<file path="config.mk">
export PLATFORM = asap7
export DESIGN_NAME = int_res_mem_arbiter
export DESIGN_NICKNAME = d
export VERILOG_FILES = /design/src/rtl/int_res_mem_arbiter_pkg.sv /design/src/rtl/int_res_addr_decode.sv /design/src/rtl/int_res_mem_arbiter.sv
export SDC_FILE = /design/constraint.sdc
export NUM_CORES = 1
export LEC_CHECK = 0
export BUFFER_PORTS_ARGS = -buffer_cell BUFx2_ASAP7_75t_R
export CORE_MARGIN = 2
export CORE_UTILIZATION = 59
export CORNER = BC
export DETAILED_ROUTE_END_ITERATION = 6
export PLACE_DENSITY = 0.95
export SKIP_CTS_REPAIR_TIMING = 1
export SYNTH_ARGS = -nofsm -noshare
export SYNTH_HDL_FRONTEND = slang
export SYNTH_SLANG_ARGS = --single-unit
</file>
<file path="constraint.sdc">
# times in ps, capacitances in fF
create_clock -name clk -period 530 [get_ports clk]
set_input_delay 106 -clock clk [delete_from_list [all_inputs] [get_ports clk]]
set_output_delay 106 -clock clk [all_outputs]
set_load 3 [all_outputs]
</file>
<file path="src/rtl/int_res_mem_arbiter_pkg.sv">
// Shared sizing, types and FSM encodings for the int-res memory arbiter.
// Imported by the address decoder and the arbiter top.
package int_res_mem_arbiter_pkg;

  localparam int unsigned CIM_INT_RES_NUM_BANKS          = 4;
  localparam int unsigned CIM_INT_RES_BANK_SIZE_NUM_WORD = 14336;

  localparam int unsigned NUM_BANKS        = CIM_INT_RES_NUM_BANKS;
  localparam int unsigned BANK_WORDS       = CIM_INT_RES_BANK_SIZE_NUM_WORD;
  localparam int unsigned INT_RES_MAX_ADDR = NUM_BANKS * BANK_WORDS;

  localparam int unsigned INT_RES_ADDR_W      = 16;
  localparam int unsigned INT_RES_BANK_ADDR_W = 14;

  typedef logic [INT_RES_ADDR_W-1:0]      IntResAddr_t;
  typedef logic [INT_RES_BANK_ADDR_W-1:0] IntResBankAddr_t;
  typedef logic [7:0]                     IntResSingle_t;
  typedef logic [15:0]                    IntResDouble_t;

  typedef enum logic {SINGLE_WIDTH = 1'b0, DOUBLE_WIDTH = 1'b1} DataWidth_t;

  typedef enum logic [1:0] {ARB_IDLE, ARB_ACCESS_1, ARB_ACCESS_2} IntResArbState_t;

  typedef enum logic {REQ_COMPUTE, REQ_EEG} IntResRequester_t;

  function automatic IntResDouble_t sext_single(input IntResSingle_t b);
    return {{8{b[7]}}, b};
  endfunction

endpackage

</file>
<file path="src/rtl/int_res_addr_decode.sv">
// Combinational flat-address to bank decode for the int-res memory.
// Takes a 17b address so that the carry out of addr+1 lands out of range.
module int_res_addr_decode
  import int_res_mem_arbiter_pkg::*;
(
  input  logic [INT_RES_ADDR_W:0] addr,
  output logic [NUM_BANKS-1:0]    bank_oh,
  output IntResBankAddr_t         bank_addr,
  output logic                    out_of_range
);

  always_comb begin
    bank_oh      = '0;
    bank_addr    = '0;
    out_of_range = 1'b1;
    for (int unsigned i = 0; i < NUM_BANKS; i++) begin
      if (32'(addr) >= i * BANK_WORDS && 32'(addr) < (i + 1) * BANK_WORDS) begin
        bank_oh[i]   = 1'b1;
        bank_addr    = IntResBankAddr_t'(32'(addr) - i * BANK_WORDS);
        out_of_range = 1'b0;
      end
    end
  end

endmodule

</file>
<file path="src/rtl/int_res_mem_arbiter.sv">
// Round-robin arbiter sharing the banked int-res memory between compute (A) and EEG load (B).
// Define INT_RES_ARB_STATS_EN to add saturating grant/stall statistics counters.
module int_res_mem_arbiter
  import int_res_mem_arbiter_pkg::*;
(
  input  logic                        clk,
  input  logic                        rst,
  input  logic                        req_a_valid,
  output logic                        req_a_ready,
  input  logic                        req_a_wen,
  input  IntResAddr_t                 req_a_addr,
  input  DataWidth_t                  req_a_width,
  input  IntResDouble_t               req_a_wdata,
  input  logic                        req_b_valid,
  output logic                        req_b_ready,
  input  logic                        req_b_wen,
  input  IntResAddr_t                 req_b_addr,
  input  DataWidth_t                  req_b_width,
  input  IntResDouble_t               req_b_wdata,
  output logic                        rsp_a_valid,
  output IntResDouble_t               rsp_a_rdata,
  output logic                        rsp_b_valid,
  output IntResDouble_t               rsp_b_rdata,
  output logic [NUM_BANKS-1:0]        bank_en,
  output logic                        bank_wen,
  output IntResBankAddr_t             bank_addr,
  output IntResSingle_t               bank_wdata,
  input  logic [NUM_BANKS-1:0][7:0]   bank_rdata,
`ifdef INT_RES_ARB_STATS_EN
  output logic [31:0]                 stat_grants_a,
  output logic [31:0]                 stat_grants_b,
  output logic [31:0]                 stat_stall_cycles,
`endif
  output logic                        addr_err
);

  IntResArbState_t  state_q;
  IntResRequester_t rr_q;
  IntResRequester_t owner_q;
  logic             wen_q;
  IntResAddr_t      addr_q;
  DataWidth_t       width_q;
  IntResSingle_t    wdata_hi_q;
  IntResSingle_t    lo_q;
  logic [NUM_BANKS-1:0] rd_sel_q;
  logic             rsp_double_q;

  logic             grant_a, grant_b, hs, last_access;
  logic             sel_wen;
  IntResAddr_t      sel_addr;
  DataWidth_t       sel_width;
  IntResDouble_t    sel_wdata;
  logic [NUM_BANKS-1:0] lo_oh, hi_oh;
  IntResBankAddr_t  lo_baddr, hi_baddr;
  logic             lo_oor, hi_oor;
  IntResSingle_t    rd_byte;
  IntResDouble_t    rsp_rdata;

  // rr_q names the side that wins a tie next.
  always_comb begin
    grant_a = (state_q == ARB_IDLE) && req_a_valid && (!req_b_valid || rr_q == REQ_COMPUTE);
    grant_b = (state_q == ARB_IDLE) && req_b_valid && (!req_a_valid || rr_q == REQ_EEG);
  end

  assign hs          = grant_a | grant_b;
  assign req_a_ready = grant_a;
  assign req_b_ready = grant_b;

  assign sel_wen   = grant_b ? req_b_wen   : req_a_wen;
  assign sel_addr  = grant_b ? req_b_addr  : req_a_addr;
  assign sel_width = grant_b ? req_b_width : req_a_width;
  assign sel_wdata = grant_b ? req_b_wdata : req_a_wdata;

  assign last_access = (state_q == ARB_ACCESS_2) ||
                       (state_q == ARB_ACCESS_1 && width_q == SINGLE_WIDTH);

  int_res_addr_decode u_decode_lo (
    .addr         ({1'b0, sel_addr}),
    .bank_oh      (lo_oh),
    .bank_addr    (lo_baddr),
    .out_of_range (lo_oor)
  );

  int_res_addr_decode u_decode_hi (
    .addr         ({1'b0, addr_q} + 17'd1),
    .bank_oh      (hi_oh),
    .bank_addr    (hi_baddr),
    .out_of_range (hi_oor)
  );

  // Bank data arrives the cycle after its enable; rd_sel_q remembers which bank that was.
  always_comb begin
    rd_byte = '0;
    for (int unsigned i = 0; i < NUM_BANKS; i++) begin
      if (rd_sel_q[i]) rd_byte |= bank_rdata[i];
    end
  end

  assign rsp_rdata   = rsp_double_q ? {rd_byte, lo_q} : sext_single(rd_byte);
  assign rsp_a_rdata = rsp_a_valid ? rsp_rdata : '0;
  assign rsp_b_rdata = rsp_b_valid ? rsp_rdata : '0;

  always_ff @(posedge clk or posedge rst) begin
    if (rst) begin
      state_q      <= ARB_IDLE;
      rr_q         <= REQ_COMPUTE;
      owner_q      <= REQ_COMPUTE;
      wen_q        <= 1'b0;
      addr_q       <= '0;
      width_q      <= SINGLE_WIDTH;
      wdata_hi_q   <= '0;
      lo_q         <= '0;
      rd_sel_q     <= '0;
      rsp_double_q <= 1'b0;
      rsp_a_valid  <= 1'b0;
      rsp_b_valid  <= 1'b0;
      bank_en      <= '0;
      bank_wen     <= 1'b0;
      bank_addr    <= '0;
      bank_wdata   <= '0;
      addr_err     <= 1'b0;
    end else begin
      rsp_a_valid <= 1'b0;
      rsp_b_valid <= 1'b0;
      rd_sel_q    <= bank_wen ? '0 : bank_en;

      unique case (state_q)
        ARB_IDLE: begin
          if (hs) begin
            owner_q    <= grant_b ? REQ_EEG : REQ_COMPUTE;
            rr_q       <= grant_b ? REQ_COMPUTE : REQ_EEG;
            wen_q      <= sel_wen;
            addr_q     <= sel_addr;
            width_q    <= sel_width;
            wdata_hi_q <= sel_wdata[15:8];
            bank_en    <= lo_oh;
            bank_wen   <= sel_wen & ~lo_oor;
            bank_addr  <= lo_baddr;
            bank_wdata <= sel_wen ? sel_wdata[7:0] : '0;
            if (lo_oor) addr_err <= 1'b1;
            state_q    <= ARB_ACCESS_1;
          end
        end
        ARB_ACCESS_1: begin
          if (width_q == DOUBLE_WIDTH) begin
            bank_en    <= hi_oh;
            bank_wen   <= wen_q & ~hi_oor;
            bank_addr  <= hi_baddr;
            bank_wdata <= wen_q ? wdata_hi_q : '0;
            if (hi_oor) addr_err <= 1'b1;
            state_q    <= ARB_ACCESS_2;
          end
        end
        ARB_ACCESS_2: begin
          lo_q <= rd_byte;
        end
        default: state_q <= ARB_IDLE;
      endcase

      if (last_access) begin
        bank_en      <= '0;
        bank_wen     <= 1'b0;
        bank_addr    <= '0;
        bank_wdata   <= '0;
        rsp_double_q <= (width_q == DOUBLE_WIDTH);
        rsp_a_valid  <= ~wen_q && (owner_q == REQ_COMPUTE);
        rsp_b_valid  <= ~wen_q && (owner_q == REQ_EEG);
        state_q      <= ARB_IDLE;
      end
    end
  end

`ifdef INT_RES_ARB_STATS_EN
  logic stall;
  assign stall = (req_a_valid && !req_a_ready) || (req_b_valid && !req_b_ready);

  always_ff @(posedge clk or posedge rst) begin
    if (rst) begin
      stat_grants_a     <= '0;
      stat_grants_b     <= '0;
      stat_stall_cycles <= '0;
    end else begin
      if (grant_a && stat_grants_a != '1)         stat_grants_a     <= stat_grants_a + 32'd1;
      if (grant_b && stat_grants_b != '1)         stat_grants_b     <= stat_grants_b + 32'd1;
      if (stall && stat_stall_cycles != '1)       stat_stall_cycles <= stat_stall_cycles + 32'd1;
    end
  end
`endif

endmodule
</file>
Word level (Yosys, flattened, before mapping). Cells that the tools add are included.

Register bits: 73. Input bits: 104. Output and inout port bits: 64.

Add/subtract/negate cells: 7. Order comparisons: 14. Eq/ne operators: 9. Multiplexer cells: 67. Bitwise operators: 12. Reductions and logical operators: 25.

Operators by type and width (count): $mux W14 (11); $sub A14 B14 Y14 const B (6); $mux W8 (9); $mux W16 (4); $lt A17 B16 Y1 const B (2); $lt A16 B16 Y1 const B (2); $mux W1 (29); $pmux W14 S2 (1); $or A8 B8 Y8 (3); $add A16 B1 Y17 const B (1); $ge A17 B14 Y1 const B (1); $ge A17 B15 Y1 const B (1); $ge A17 B16 Y1 const B (1); $lt A17 B14 Y1 const B (1); $lt A17 B15 Y1 const B (1); $ge A16 B14 Y1 const B (1); $ge A16 B15 Y1 const B (1); $ge A16 B16 Y1 const B (1); $lt A16 B14 Y1 const B (1); $lt A16 B15 Y1 const B (1); $mux W4 (4); $pmux W8 S2 (1); $mux W15 (1); $logic_and A1 B1 Y1 (13); 19 further kinds (37).

Logic depth before layout (Yosys ltp). Gate-level depths: netlist (run 1).

Depth after elaboration: 14. Mapped depth: 11.

Hierarchy. Synthesis (run 1) repeated with hierarchy kept, for this count alone.

Cell total of the unflattened synthesis: 604. Area, all modules: 77.507 um2.

Modules (own cells, without submodules): int_res_mem_arbiter (instances 1, cells an instance 482, area each 66.222 um2, sequential area each 27.673 um2); int_res_addr_decode (instances 2, cells an instance 61, area each 5.642 um2, sequential area each 0.000 um2).

Worst setup path after synthesis (run 1). No wires, ideal clock.

Kind: in2out. From: input port bank_rdata[7] (netlist bit). To: output port rsp_a_rdata[10]. Data arrival time: 233.5 ps. Data required time: 424.0 ps. Setup slack: 190.5 ps. Stages: 5. Path buffers: 0. Cells stage by stage: AO22x1 -> AOI221x1 -> NAND2x1 -> OAI21x1 -> NOR2x1.

Longest elaborated chain between the ends: 9.

Ends and longest elaborated chain: start: declaration (line int_res_mem_arbiter.sv:28) `input logic [NUM_BANKS-1:0][7:0] bank_rdata,`; $mux W8 (*) (line int_res_mem_arbiter.sv:95) `if (rd_sel_q[i]) rd_byte |= bank_rdata[i];`; $or A8 B8 Y8 (line int_res_mem_arbiter.sv:95); $mux W8 (*) (line int_res_mem_arbiter.sv:95); $or A8 B8 Y8 (line int_res_mem_arbiter.sv:95); $mux W8 (*) (line int_res_mem_arbiter.sv:95); $or A8 B8 Y8 (line int_res_mem_arbiter.sv:95); $mux W8 (*) (line int_res_mem_arbiter.sv:95); $mux W15 (*) (line int_res_mem_arbiter.sv:99) `assign rsp_rdata = rsp_double_q ? {rd_byte, lo_q} : sext_single(rd_byte);`; $mux W16 (*) (line int_res_mem_arbiter.sv:100) `assign rsp_a_rdata = rsp_a_valid ? rsp_rdata : '0;`; end: declaration (line int_res_mem_arbiter.sv:21) `output IntResDouble_t rsp_a_rdata,`.

Mark *: on every way between the ends. The rest lies on a longest branch, timed or not.

Worst setup path after layout (run 1).
From: register state_q[1]. To: output port req_b_ready.

Longest elaborated chain between the ends: 3.

Ends and longest elaborated chain: start: declaration (line int_res_mem_arbiter.sv:37) `IntResArbState_t state_q;`; start signal: assignment (line int_res_mem_arbiter.sv:105) `state_q <= ARB_IDLE;`; start signal: assignment (line int_res_mem_arbiter.sv:141) `state_q <= ARB_ACCESS_1;`; start signal: assignment (line int_res_mem_arbiter.sv:151) `state_q <= ARB_ACCESS_2;`; $logic_not A2 Y1 (line int_res_mem_arbiter.sv:62) `grant_b = (state_q == ARB_IDLE) && req_b_valid && (!req_a_valid || rr_q == REQ_EEG);`; $logic_and A1 B1 Y1 (2 in series) (line int_res_mem_arbiter.sv:62); end: declaration (line int_res_mem_arbiter.sv:15) `output logic req_b_ready,`.

No other way between the ends.

==> results of run 1 <==
[layout by cell type (no fill, tap or decap), drive strengths merged, types with 2 or more instances in the layout]
cell       netlist  final
AND2            23     23
AND3            36     36
AND4             7      7
AO21            30     30
AO22            31     31
AO221           11     11
AO31             3      3
AO32            20     20
AOI21           12     12
BUF             39    182
DFFASRHQN       73     73
INV             61     64
NAND2           55     55
NAND3            2      2
NOR2            44     44
OA21            37     37
OA211           16     16
OA31             2      2
OAI21           22     22
OAI22            9      9
OR2              8      8
OR3             15     15
OR4              4      4
OR5              3      3
TIEHI            1     73
XNOR2            2      2
XOR2             6      6
[worst register-to-register path: cells and delay by family, from the launching register on]
family | cells | stage delay, ps
AO/OA/AOI/OAI | 1 | 42
buffers and inverters | 2 | 56
flip-flops | 1 | 70
AND/OR/NAND/NOR | 4 | 193
[report_power, final]
| group | internal [mW] | switching, mW | total (mW) |
|---|---|---|---|
| Combinational | 0.452 | 0.509 | 0.961 |
| Clock | 0.0819 | 0.0748 | 0.157 |
| Sequential | 0.332 | 0.110 | 0.443 |
[routing by layer]
metal / part of all wire [%] / vias up / GRT usage [%]
M1: - / 2401 / -
M7: 0 / - / 0
M6: 0 / 0 / 0
M2: 33 / 3508 / 21.6
M4: 17 / 75 / 5.25
M5: 3.5 / 0 / 2.47
M3: 46 / 648 / 19.1
[cells in the mapped netlist, types with 3 or more instances]
library cell / n / area share (%)
OA211x2: 16 / 2.4
INVx1: 60 / 3.4
AOI21x1: 12 / 1.8
NOR2x1: 43 / 4.9
AO31x2: 3 / 0.91
AND3x1: 33 / 3.7
AO21x1: 30 / 3.4
OAI21x1: 22 / 3.3
OAI22x1: 9 / 1.7
XOR2x2: 6 / 1.2
OA21x2: 37 / 4.9
AO22x1: 25 / 4.2
BUFx6f: 5 / 0.94
OR3x1: 11 / 1.2
AND4x1: 7 / 0.93
AO221x1: 10 / 1.9
OR4x1: 4 / 0.53
OR2x4: 3 / 0.45
OR2x2: 5 / 0.57
BUFx4f: 4 / 0.60
AO22x2: 6 / 1.1
OR5x1: 3 / 0.45
NAND2x1: 55 / 6.2
DFFASRHQNx1: 73 / 36
BUFx2: 27 / 2.5
AO32x1: 20 / 3.0
AND2x2: 21 / 2.4
[metrics by stage]
| stage | std cells | total power [mW] | util [%] | setup WS, ps |
|---|---|---|---|---|
| 2_1_floorplan | 650 | 1.28 | - | 191 |
| 3_3_place_gp | 863 | 1.38 | 73.1 | 130 |
| 3_5_place_dp | 863 | 1.40 | 73.1 | 123 |
| 4_1_cts | 878 | 1.55 | 74.5 | 123 |
| 5_1_grt | 878 | 1.61 | 74.5 | 109 |
| 6_report | 878 | 1.56 | 74.5 | 116 |
[logic make-up (layout without fill, tap and decap cells)]
logic type / count (synthesis) / after routing / synth area share, %
and+or+nand+nor: 198 / 198 / 23.8
AOI/OAI and AO/OA: 197 / 197 / 30.4
buffers and inverters: 100 / 246 / 8.06
DFF: 73 / 73 / 35.8
xor gates and xnor gates: 8 / 8 / 1.66
adders and majority gates: 1 / 1 / 0.170
other: 1 / 73 / 0.0566
[registers in the layout, indices dropped and copies added, names as in the netlist]
| signal | count |
|---|---|
| width_q | 1 |
| bank_addr | 14 |
| rsp_b_valid | 1 |
| bank_wen | 1 |
| addr_err | 1 |
| state_q | 2 |
| rsp_a_valid | 1 |
| rr_q | 1 |
| bank_wdata | 8 |
| owner_q | 1 |
| rd_sel_q | 4 |
| wen_q | 1 |
| addr_q | 16 |
| bank_en | 4 |
| wdata_hi_q | 8 |
| rsp_double_q | 1 |
| lo_q | 8 |
[path summary, 6_finish.rpt]
path / startpoint / end / slack [ps]
setup / recovery: state_q[1]$_DFFE_PP0P_ / req_b_ready / 116
hold / removal: width_q$_DFFE_PP0P_ / rsp_double_q$_DFFE_PP0P_ / 42
setup reg to reg: state_q[1]$_DFFE_PP0P_ / bank_addr[4]$_DFFE_PP0P_ / 155
hold reg to reg: width_q$_DFFE_PP0P_ / rsp_double_q$_DFFE_PP0P_ / 42
max in group asynchronous: rst / addr_q[12]$_DFFE_PP0P_ / 361
min in group asynchronous: rst / bank_en[0]$_DFFE_PP0P_ / 95
[cell type report]
cell class,instances,area (µm²),share of cell area (%)
flip-flops and latches,73,27.7,29.6
multi-input cells,404,43.3,46.3
inverters,61,2.73,2.91
repair buffers,170,12.4,13.3
well taps,82,2.39,2.56
clock buffers,12,1.62,1.73
tie cells,73,3.19,3.41
clock inverters,3,0.248,0.265
==> key figures, run 1 <==
Drt
  • M4 wire length: 350 µm
  • Via count: 6632
  • Drt initial violations: 240
  • Final WL: 2.03 mm
  • Via density: 7.55
  • WL per Instance: 2.31 µm
  • DR pass1 iterations: 4
  • M3 wire len: 937 µm
  • Detail Route Antenna Nets: 0
  • Wire length on M2: 669 µm
  • Drt drc: 0

Timing
  • Slew Viols, Final: 0
  • Clock skew: 3.16 ps
  • Min Tclk post-route: 414 ps
  • Fmax: 2420 MHz
  • RSZ-0062 raised after global routing: false
  • Final Hold Slack: 41.8 ps
  • Setup-failing EPs final: 0
  • Final hold viol count: 0
  • Final period utilization: 78.0%
  • Final setup TNS: 0 ps
  • Slew @ Worst Pin: 279 ps
  • Slew headroom: 12.8%

Worst setup path
  • Slowest stage delay, CP: 71 ps
  • CP Depth: 4
  • Crit-path slowest cell: NAND2x1
  • Crit-path cells: AND3x4 > NAND2x1 > INVx1 > BUFx2
  • Crit. End Element: output pin
  • R2R cell count: 7
  • Crit Path Max Fanout: 29
  • WP data required: 424 ps
  • Worst path bufs/invs: 2
  • Crit Path Category: flop to output pin
  • CP arrival: 308 ps
  • Startpoint types: flop
  • CP top delay family: simple AND/OR/NAND/NOR gates

Floorplanning
  • Num rows: 41
  • Core region area: 126 µm²
  • DIE WIDTH: 15.4 µm
  • Chip height: 15.4 µm
  • Initial Util: 61.5%
  • I/O Pins: 168
  • Die ar.: 238 µm²

Flow run
  • Max Cap Viol: 0

Synthesis
  • Seq/Total Area, Yosys: 35.8%
  • Main flop type after synthesis: DFFASRHQNx1
  • Syn Inst Count: 578
  • Yosys warnings: 1
  • Synthesized cell area: 77.2 µm²
  • Count of cell types in the netlist: 47
  • Synth Register Bits: 73
  • FFs w/ async S/R, synth: 100%
  • Syn avg cell area: 0.134 µm²

Run status
  • Outcome: finished, final reports clean

Clock tree
  • H-tree levels: 3
  • CTS tree: done
  • TritonCTS buffer count: 9
  • Clock latency on the worst-skew pair: 47 ps
  • CTS Buffer Depth: 2
  • Clock-pin slew on the worst setup and hold paths: 17 ps
  • TritonCTS Sinks: 73
  • Clock root cell: BUFx4

Layout
  • Layout filler cell count: 578
  • Final Instance Area: 93.6 µm²
  • Fin nets: 896
  • Diodes inserted: 0
  • Area delta synth->final: 21.2%
  • Fraction of layout cells with a size suffix above 1: 37.8%

Placement
  • GP Congestion: 0.580
  • Placement Cell Area: 91.7 µm²
  • DP HPWL: 1.62 mm
  • Port Buf Inserts: 167

Hold path
  • Hold path depth: 1
  • Worst hold path type: flop to flop

Power
  • Leak: 46.7 nW
  • VDD IR max: 5.07 mV
  • Total power per unit cell area: 16700 nW/µm²

GRT
  • Number of global-route vias before repair: 5843
  • Total gr overflow: 0
  • First-pass GRT wire length: 3.11 mm
  • Largest net degree at the start of global routing: 74
  • Overall Global Routing Usage: 9.88%
Note: power is estimated with default switching activity, not from simulation.
==> run 2: changes to the inputs <==
--- a/config.mk
+++ b/config.mk
@@ -7,10 +7,10 @@
 export LEC_CHECK = 0
 export BUFFER_PORTS_ARGS = -buffer_cell BUFx2_ASAP7_75t_R
 export CORE_MARGIN = 2
-export CORE_UTILIZATION = 59
+export CORE_UTILIZATION = 49
 export CORNER = BC
 export DETAILED_ROUTE_END_ITERATION = 6
-export PLACE_DENSITY = 0.95
+export PLACE_DENSITY = 0.89
 export SKIP_CTS_REPAIR_TIMING = 1
 export SYNTH_ARGS = -nofsm -noshare
 export SYNTH_HDL_FRONTEND = slang
==> constraint.sdc (replaced) <==
# times in ps, capacitances in fF
create_clock -name clk -period 339 [get_ports clk]
set_input_delay 67.8 -clock clk [delete_from_list [all_inputs] [get_ports clk]]
set_output_delay 67.8 -clock clk [all_outputs]
set_load 3 [all_outputs]
==> run 2 against run 1 <==
Sequential power rose by 51%. First-iteration DRC count decreased by 7.1%. Largest power group unchanged. Critical endpoint is now rsp_b_rdata[8]. Total power increased by 56%. Sequential cell count unchanged. Core utilization decreased by 12 points. Worst hold slack got worse by 9.0 ps. Non-clock buffer count increased by 7. Combinational power increased by 59%. Die area is 15% higher. Routed wire length hardly changed. Via count is 1.1% lower. Critical path depth is 3 higher.
==> key figures, run 2 (same netlist as run 1, synthesis figures left out) <==
Layout
  • Commonest non-fill, non-tap cell in the layout: BUFx2
  • Fraction of layout cells with a size suffix above 1: 38.6% (+0.74 points)
  • Final Instance Area: 94.4 µm² (+0.93%)
  • Number of flip-flops under the largest register name: 16 (unchanged)
  • Largest Register: addr_q
  • Fin nets: 903 (+0.78%)
  • Diodes inserted: 0 (unchanged)
  • Largest registers: addr_q (16), bank_addr (14)
  • Area delta synth->final: 22.3%
  • Commonest non-fill, non-tap cells in the layout: BUFx2, DFFASRHQNx1, TIEHIx1, INVx1, NAND2x1
  • Fin util: 62.3% (-12 points)

Timing
  • RSZ-0062 raised after global routing: false
  • Slew headroom: 58.4% (+46 points)
  • Final setup TNS: 0 ps (unchanged)
  • Clock skew: 2.91 ps (-0.245 ps)
  • Setup ws final: 15.7 ps (-101 ps)
  • Final hold viol count: 0 (unchanged)
  • Setup-failing EPs final: 0 (unchanged)
  • Slew @ Worst Pin: 133 ps (-146 ps)
  • Fmax: 3090 MHz
  • Min Tclk post-route: 323 ps
  • Slew Viols, Final: 0 (unchanged)
  • Final period utilization: 95.4%

Power
  • Leak: 47.3 nW (+1.3%)
  • VDD IR max: 6.64 mV (+31%)
  • Total power per unit cell area: 25700 nW/µm² (+54%)

Drt
  • Drt initial violations: 223 (-7.1%)
  • DR pass1 iterations: 4 (unchanged)
  • Final WL: 2.03 mm (about the same)
  • WL per Instance: 2.27 µm (-1.7%)
  • Via count: 6562 (-1.1%)
  • Detail Route Antenna Nets: 0 (unchanged)
  • Drt drc: 0 (unchanged)
  • Via density: 7.34 (-2.8%)

Floorplanning
  • Initial Util: 51.0% (-11 points)
  • Die ar.: 274 µm² (+15%)
  • Core region area: 152 µm² (+21%)
  • Chip height: 16.6 µm (+7.2%)
  • Num rows: 45 (+9.8%)
  • DIE WIDTH: 16.6 µm (+7.2%)
  • I/O Pins: 168 (unchanged)

GRT
  • Number of global-route vias before repair: 5775 (-1.2%)
  • First-pass GRT wire length: 3.11 mm (about the same)
  • Overall Global Routing Usage: 8.68% (-1.2 points)
  • Total gr overflow: 0 (unchanged)
  • Largest net degree at the start of global routing: 39 (-47%)

Placement
  • DP Worst Slack: 28.2 ps (-94.5 ps)
  • Port Buf Inserts: 167 (unchanged)
  • DP HPWL: 1.61 mm (-0.33%)
  • Placement Cell Area: 92.6 µm² (+0.99%)
  • GP Congestion: 0.590 (+1.8%)

Clock tree
  • TritonCTS Sinks: 73 (unchanged)
  • Clock root cell: BUFx4
  • H-tree levels: 3 (unchanged)
  • CTS tree: done
  • CTS Buffer Depth: 2 (unchanged)
  • Clock latency on the worst-skew pair: 48 ps (about the same)
  • Clock-pin slew on the worst setup and hold paths: 18 ps (about the same)
  • TritonCTS buffer count: 9 (unchanged)

Worst setup path
  • Startpoint types: flop
  • Crit. End Element: output pin
  • CP arrival: 256 ps (-52 ps)
  • WP data required: 271 ps (-153 ps)
  • Crit Path Max Fanout: 8 (-72%)
  • Crit Path Category: flop to output pin

Hold path
  • Worst hold path type: primary input to flop

Flow run
  • Max Cap Viol: 0 (unchanged)

Run status
  • Outcome: finished, final reports clean
-- run 2: worst paths after layout --
| check | slack, ps | end | cells past startpoint | startpoint |
|---|---|---|---|---|
| min reg2reg | 41 | owner_q$_DFFE_PP0P_ | 1 | owner_q$_DFFE_PP0P_ |
| min in group asynchronous | 44 | bank_en[1]$_DFFE_PP0P_ | 2 | rst |
| max in group asynchronous | 227 | wdata_hi_q[0]$_DFFE_PP0P_ | 3 | rst |
| max | 16 | rsp_b_rdata[8] | 7 | rd_sel_q[2]$_DFF_PP0_ |
| min | 33 | wdata_hi_q[2]$_DFFE_PP0P_ | 2 | req_b_wdata[10] |
| max reg2reg | 29 | bank_addr[11]$_DFFE_PP0P_ | 7 | state_q[0]$_DFFE_PP0P_ |
-- run 2: area by class of cell --
class                      count  area [µm²]
clock buffer                  13        1.53
clock inverter                 3       0.248
sequential                    73        27.7
multi-input combinational    404        43.3
timing repair buffer         177        13.1
inverter                      61        2.73
fill                         781        57.1
tap                           90        2.62
tie                           73        3.19
-- run 2: metrics by stage --
stage	total power, mW	instances	hold slack (ps)
2_1_floorplan	2.01	650	38.8
5_1_grt	2.52	894	29.7
3_3_place_gp	2.18	878	40.6
6_report	2.43	894	32.9
4_1_cts	2.42	894	31.6
3_5_place_dp	2.19	878	41.1
-- run 2: layer usage --
| metal | GRT usage (%) | wire length (µm) | vias up |
|---|---|---|---|
| M3 | 15.0 | 868 | 585 |
| M6 | 0 | 0 | 0 |
| M2 | 19.7 | 710 | 3507 |
| M4 | 5.61 | 387 | 54 |
| M1 | - | - | 2416 |
| M7 | 0 | 0 | - |
| M5 | 2.60 | 62 | 0 |
-- run 2: worst max-delay path: stages (launching register included) --
cell,delay [ps]
DFFASRHQNx1,40
INVx1,21
AO22x1,23
AOI221x1,30
NAND2x2,41
OAI21x1,20
NOR2x1,10
BUFx2,20
-- run 2: where the power goes --
group	total (mW)	switching, mW	internal (mW)
sequential	0.668	0.149	0.519
clock	0.234	0.119	0.116
combinational	1.53	0.814	0.714
total	2.43	1.08	1.35
==> run 3: changes to the inputs <==
--- a/config.mk
+++ b/config.mk
@@ -6,7 +6,7 @@
 export NUM_CORES = 1
 export LEC_CHECK = 0
 export BUFFER_PORTS_ARGS = -buffer_cell BUFx2_ASAP7_75t_R
-export CORE_MARGIN = 2
+export CORE_MARGIN = 3
 export CORE_UTILIZATION = 49
 export CORNER = BC
 export DETAILED_ROUTE_END_ITERATION = 6
==> run 3 against run 2 <==
Non-clock buffer count rose by 2. Critical path depth did not move. Via count down 0.38%. Setup slack improved by 2.3 ps.
==> key figures, run 3 (same netlist as run 1, synthesis figures left out) <==
Worst setup path
  • CP Depth: 7 (unchanged)
  • CP arrival: 253 ps (-2 ps)
  • R2R cell count: 7 (unchanged)
  • Worst path bufs/invs: 2 (unchanged)
  • Crit-path cells: INVx1 > AO22x1 > AOI221x1 > NAND2x2 > OAI21x1 > NOR2x1 > BUFx2
  • Crit. End Element: output pin
  • Startpoint types: flop
  • CP top delay family: compound AO/OA/AOI/OAI gates
  • Slowest stage delay, CP: 41 ps (about the same)
  • Crit-path slowest cell: NAND2x2
  • Crit Path Category: flop to output pin
  • Crit Path Max Fanout: 8 (unchanged)
  • WP data required: 271 ps (about the same)

Layout
  • Largest Register: addr_q
  • Commonest non-fill, non-tap cells in the layout: BUFx2, DFFASRHQNx1, TIEHIx1, INVx1, NAND2x1
  • Number of flip-flops under the largest register name: 16 (unchanged)
  • Commonest non-fill, non-tap cell in the layout: BUFx2
  • Post-Layout Cell Count: 896 (+0.22%)
  • Fin nets: 905 (+0.22%)
  • Largest registers: addr_q (16), bank_addr (14)
  • Area delta synth->final: 22.6%
  • Fraction of layout cells with a size suffix above 1: 38.7% (+0.15 points)
  • Diodes inserted: 0 (unchanged)

Power
  • Total power per unit cell area: 25800 nW/µm² (+0.20%)
  • Clk pwr share: 9.6% (about the same)
  • Logic pwr share: 63.2% (+0.3 points)
  • Int Pwr: 1.36 mW (+0.79%)
  • VDD IR max: 6.67 mV (+0.43%)
  • Switching part of the total: 44.3% (-0.20 points)
  • P_sw: 1.08 mW (about the same)
  • Leak: 47.5 nW (+0.39%)
  • Sequential group share of total power: 27.2% (-0.3 points)

Clock tree
  • H-tree levels: 3 (unchanged)
  • TritonCTS Sinks: 73 (unchanged)
  • Clock latency on the worst-skew pair: 47 ps (about the same)
  • CTS tree: done
  • Clock-pin slew on the worst setup and hold paths: 17 ps (about the same)
  • TritonCTS buffer count: 9 (unchanged)
  • Clock root cell: BUFx4
  • CTS Buffer Depth: 2 (unchanged)

Floorplanning
  • Chip height: 18.6 µm (+12%)
  • Num rows: 45 (unchanged)
  • Core region area: 152 µm² (+0.43%)
  • DIE WIDTH: 18.6 µm (+12%)
  • I/O Pins: 168 (unchanged)
  • Initial Util: 50.7% (-0.22 points)
  • Die ar.: 344 µm² (+26%)

GRT
  • First-pass GRT wire length: 3.25 mm (+4.6%)
  • Number of global-route vias before repair: 5821 (+0.80%)
  • Total gr overflow: 0 (unchanged)
  • Largest net degree at the start of global routing: 44 (+13%)
  • Overall Global Routing Usage: 7.42% (-1.3 points)

Flow run
  • Max Cap Viol: 0 (unchanged)

Timing
  • Final period utilization: 94.7% (-0.67 points)
  • Final hold viol count: 0 (unchanged)
  • Setup-failing EPs final: 0 (unchanged)
  • Slew Viols, Final: 0 (unchanged)
  • Final setup TNS: 0 ps (unchanged)
  • Slew @ Worst Pin: 130 ps (-3.27 ps)
  • Slew headroom: 59.5% (+1.0 points)
  • Setup ws final: 17.9 ps (+2.26 ps)
  • Fmax: 3110 MHz (+0.70%)
  • Min Tclk post-route: 321 ps (-2.26 ps)
  • RSZ-0062 raised after global routing: false
  • Clock skew: 3.30 ps (+0.391 ps)

Placement
  • Placed cell count: 880 (+0.23%)
  • Port Buf Inserts: 167 (unchanged)
  • GP Congestion: 0.576 (-2.4%)
  • DP HPWL: 1.78 mm (+10%)
  • DP Worst Slack: 4.75 ps (-23.5 ps)

Drt
  • Final WL: 2.19 mm (+8.2%)
  • Via density: 7.30 (-0.60%)
  • Detail Route Antenna Nets: 0 (unchanged)
  • DR pass1 iterations: 4 (unchanged)
  • WL per Instance: 2.45 µm (+7.9%)
  • Drt drc: 0 (unchanged)
  • Via count: 6537 (-0.38%)
  • Drt initial violations: 188 (-16%)

Hold path
  • Worst hold path type: primary input to flop
  • Hold path depth: 2 (unchanged)

Run status
  • Outcome: finished, final reports clean
## run 3: metrics by stage
step                utilization, %  area, µm²  hold WS (ps)  power [mW]
finish                        62.2       94.7          33.4        2.44
floorplan                        -       80.4          38.8        2.01
global placement              61.0       92.8          40.9        2.18
CTS                           62.1       94.6          32.5        2.44
detailed placement            61.0       92.8          41.9        2.21
global route                  62.2       94.7          31.0        2.52
## run 3: layout make-up
cell class                      count  area (µm²)
Inverter                           61        2.73
Multi-Input combinational cell    404        43.3
Timing Repair Buffer              179        13.3
Fill cell                         792        57.6
Tap cell                           90        2.62
Clock inverter                      1      0.0875
Tie cell                           73        3.19
Sequential cell                    73        27.7
Clock buffer                       15        1.72
## run 3: metal layers
layer  up-vias  wire length, µm  global-route usage, %
M6           0                0                      0
M5           0               63                   1.88
M2        3520              748                   16.1
M3         539              884                   12.3
M1        2420                -                      -
M4          58              498                   6.47
M7           -                0                      0
## run 3: worst paths after layout
| check | slack (ps) | to | start |
|---|---|---|---|
| max in group asynchronous | 233 | bank_wdata[3]$_DFFE_PP0P_ | rst |
| worst max-delay path | 18 | rsp_b_rdata[7] | rd_sel_q[2]$_DFF_PP0_ |
| worst min register to register | 41 | owner_q$_DFFE_PP0P_ | owner_q$_DFFE_PP0P_ |
| worst min-delay path | 33 | wdata_hi_q[0]$_DFFE_PP0P_ | req_b_wdata[8] |
| worst max register to register | 35 | bank_addr[9]$_DFFE_PP0P_ | state_q[0]$_DFFE_PP0P_ |
| min in group asynchronous | 39 | addr_q[13]$_DFFE_PP0P_ | rst |
## run 3: worst register-to-register path, stage by stage (launching register included)
cell and delay, ps:
DFFASRHQNx1 49, AND3x4 38, NAND2x1 47, INVx1 30, NOR2x2 16, INVx4 14, NOR2x1 55, AO22x2 42
## run 3: power by group through the flow
stage / Sequential (mW) / Clock (mW) / Combinational [mW]
after floorplan: 0.628 / 0 / 1.38
after global placement: 0.667 / 0 / 1.52
after detailed placement: 0.670 / 0 / 1.54
after CTS: 0.663 / 0.234 / 1.54
after global routing: 0.673 / 0.244 / 1.60
final: 0.665 / 0.233 / 1.54
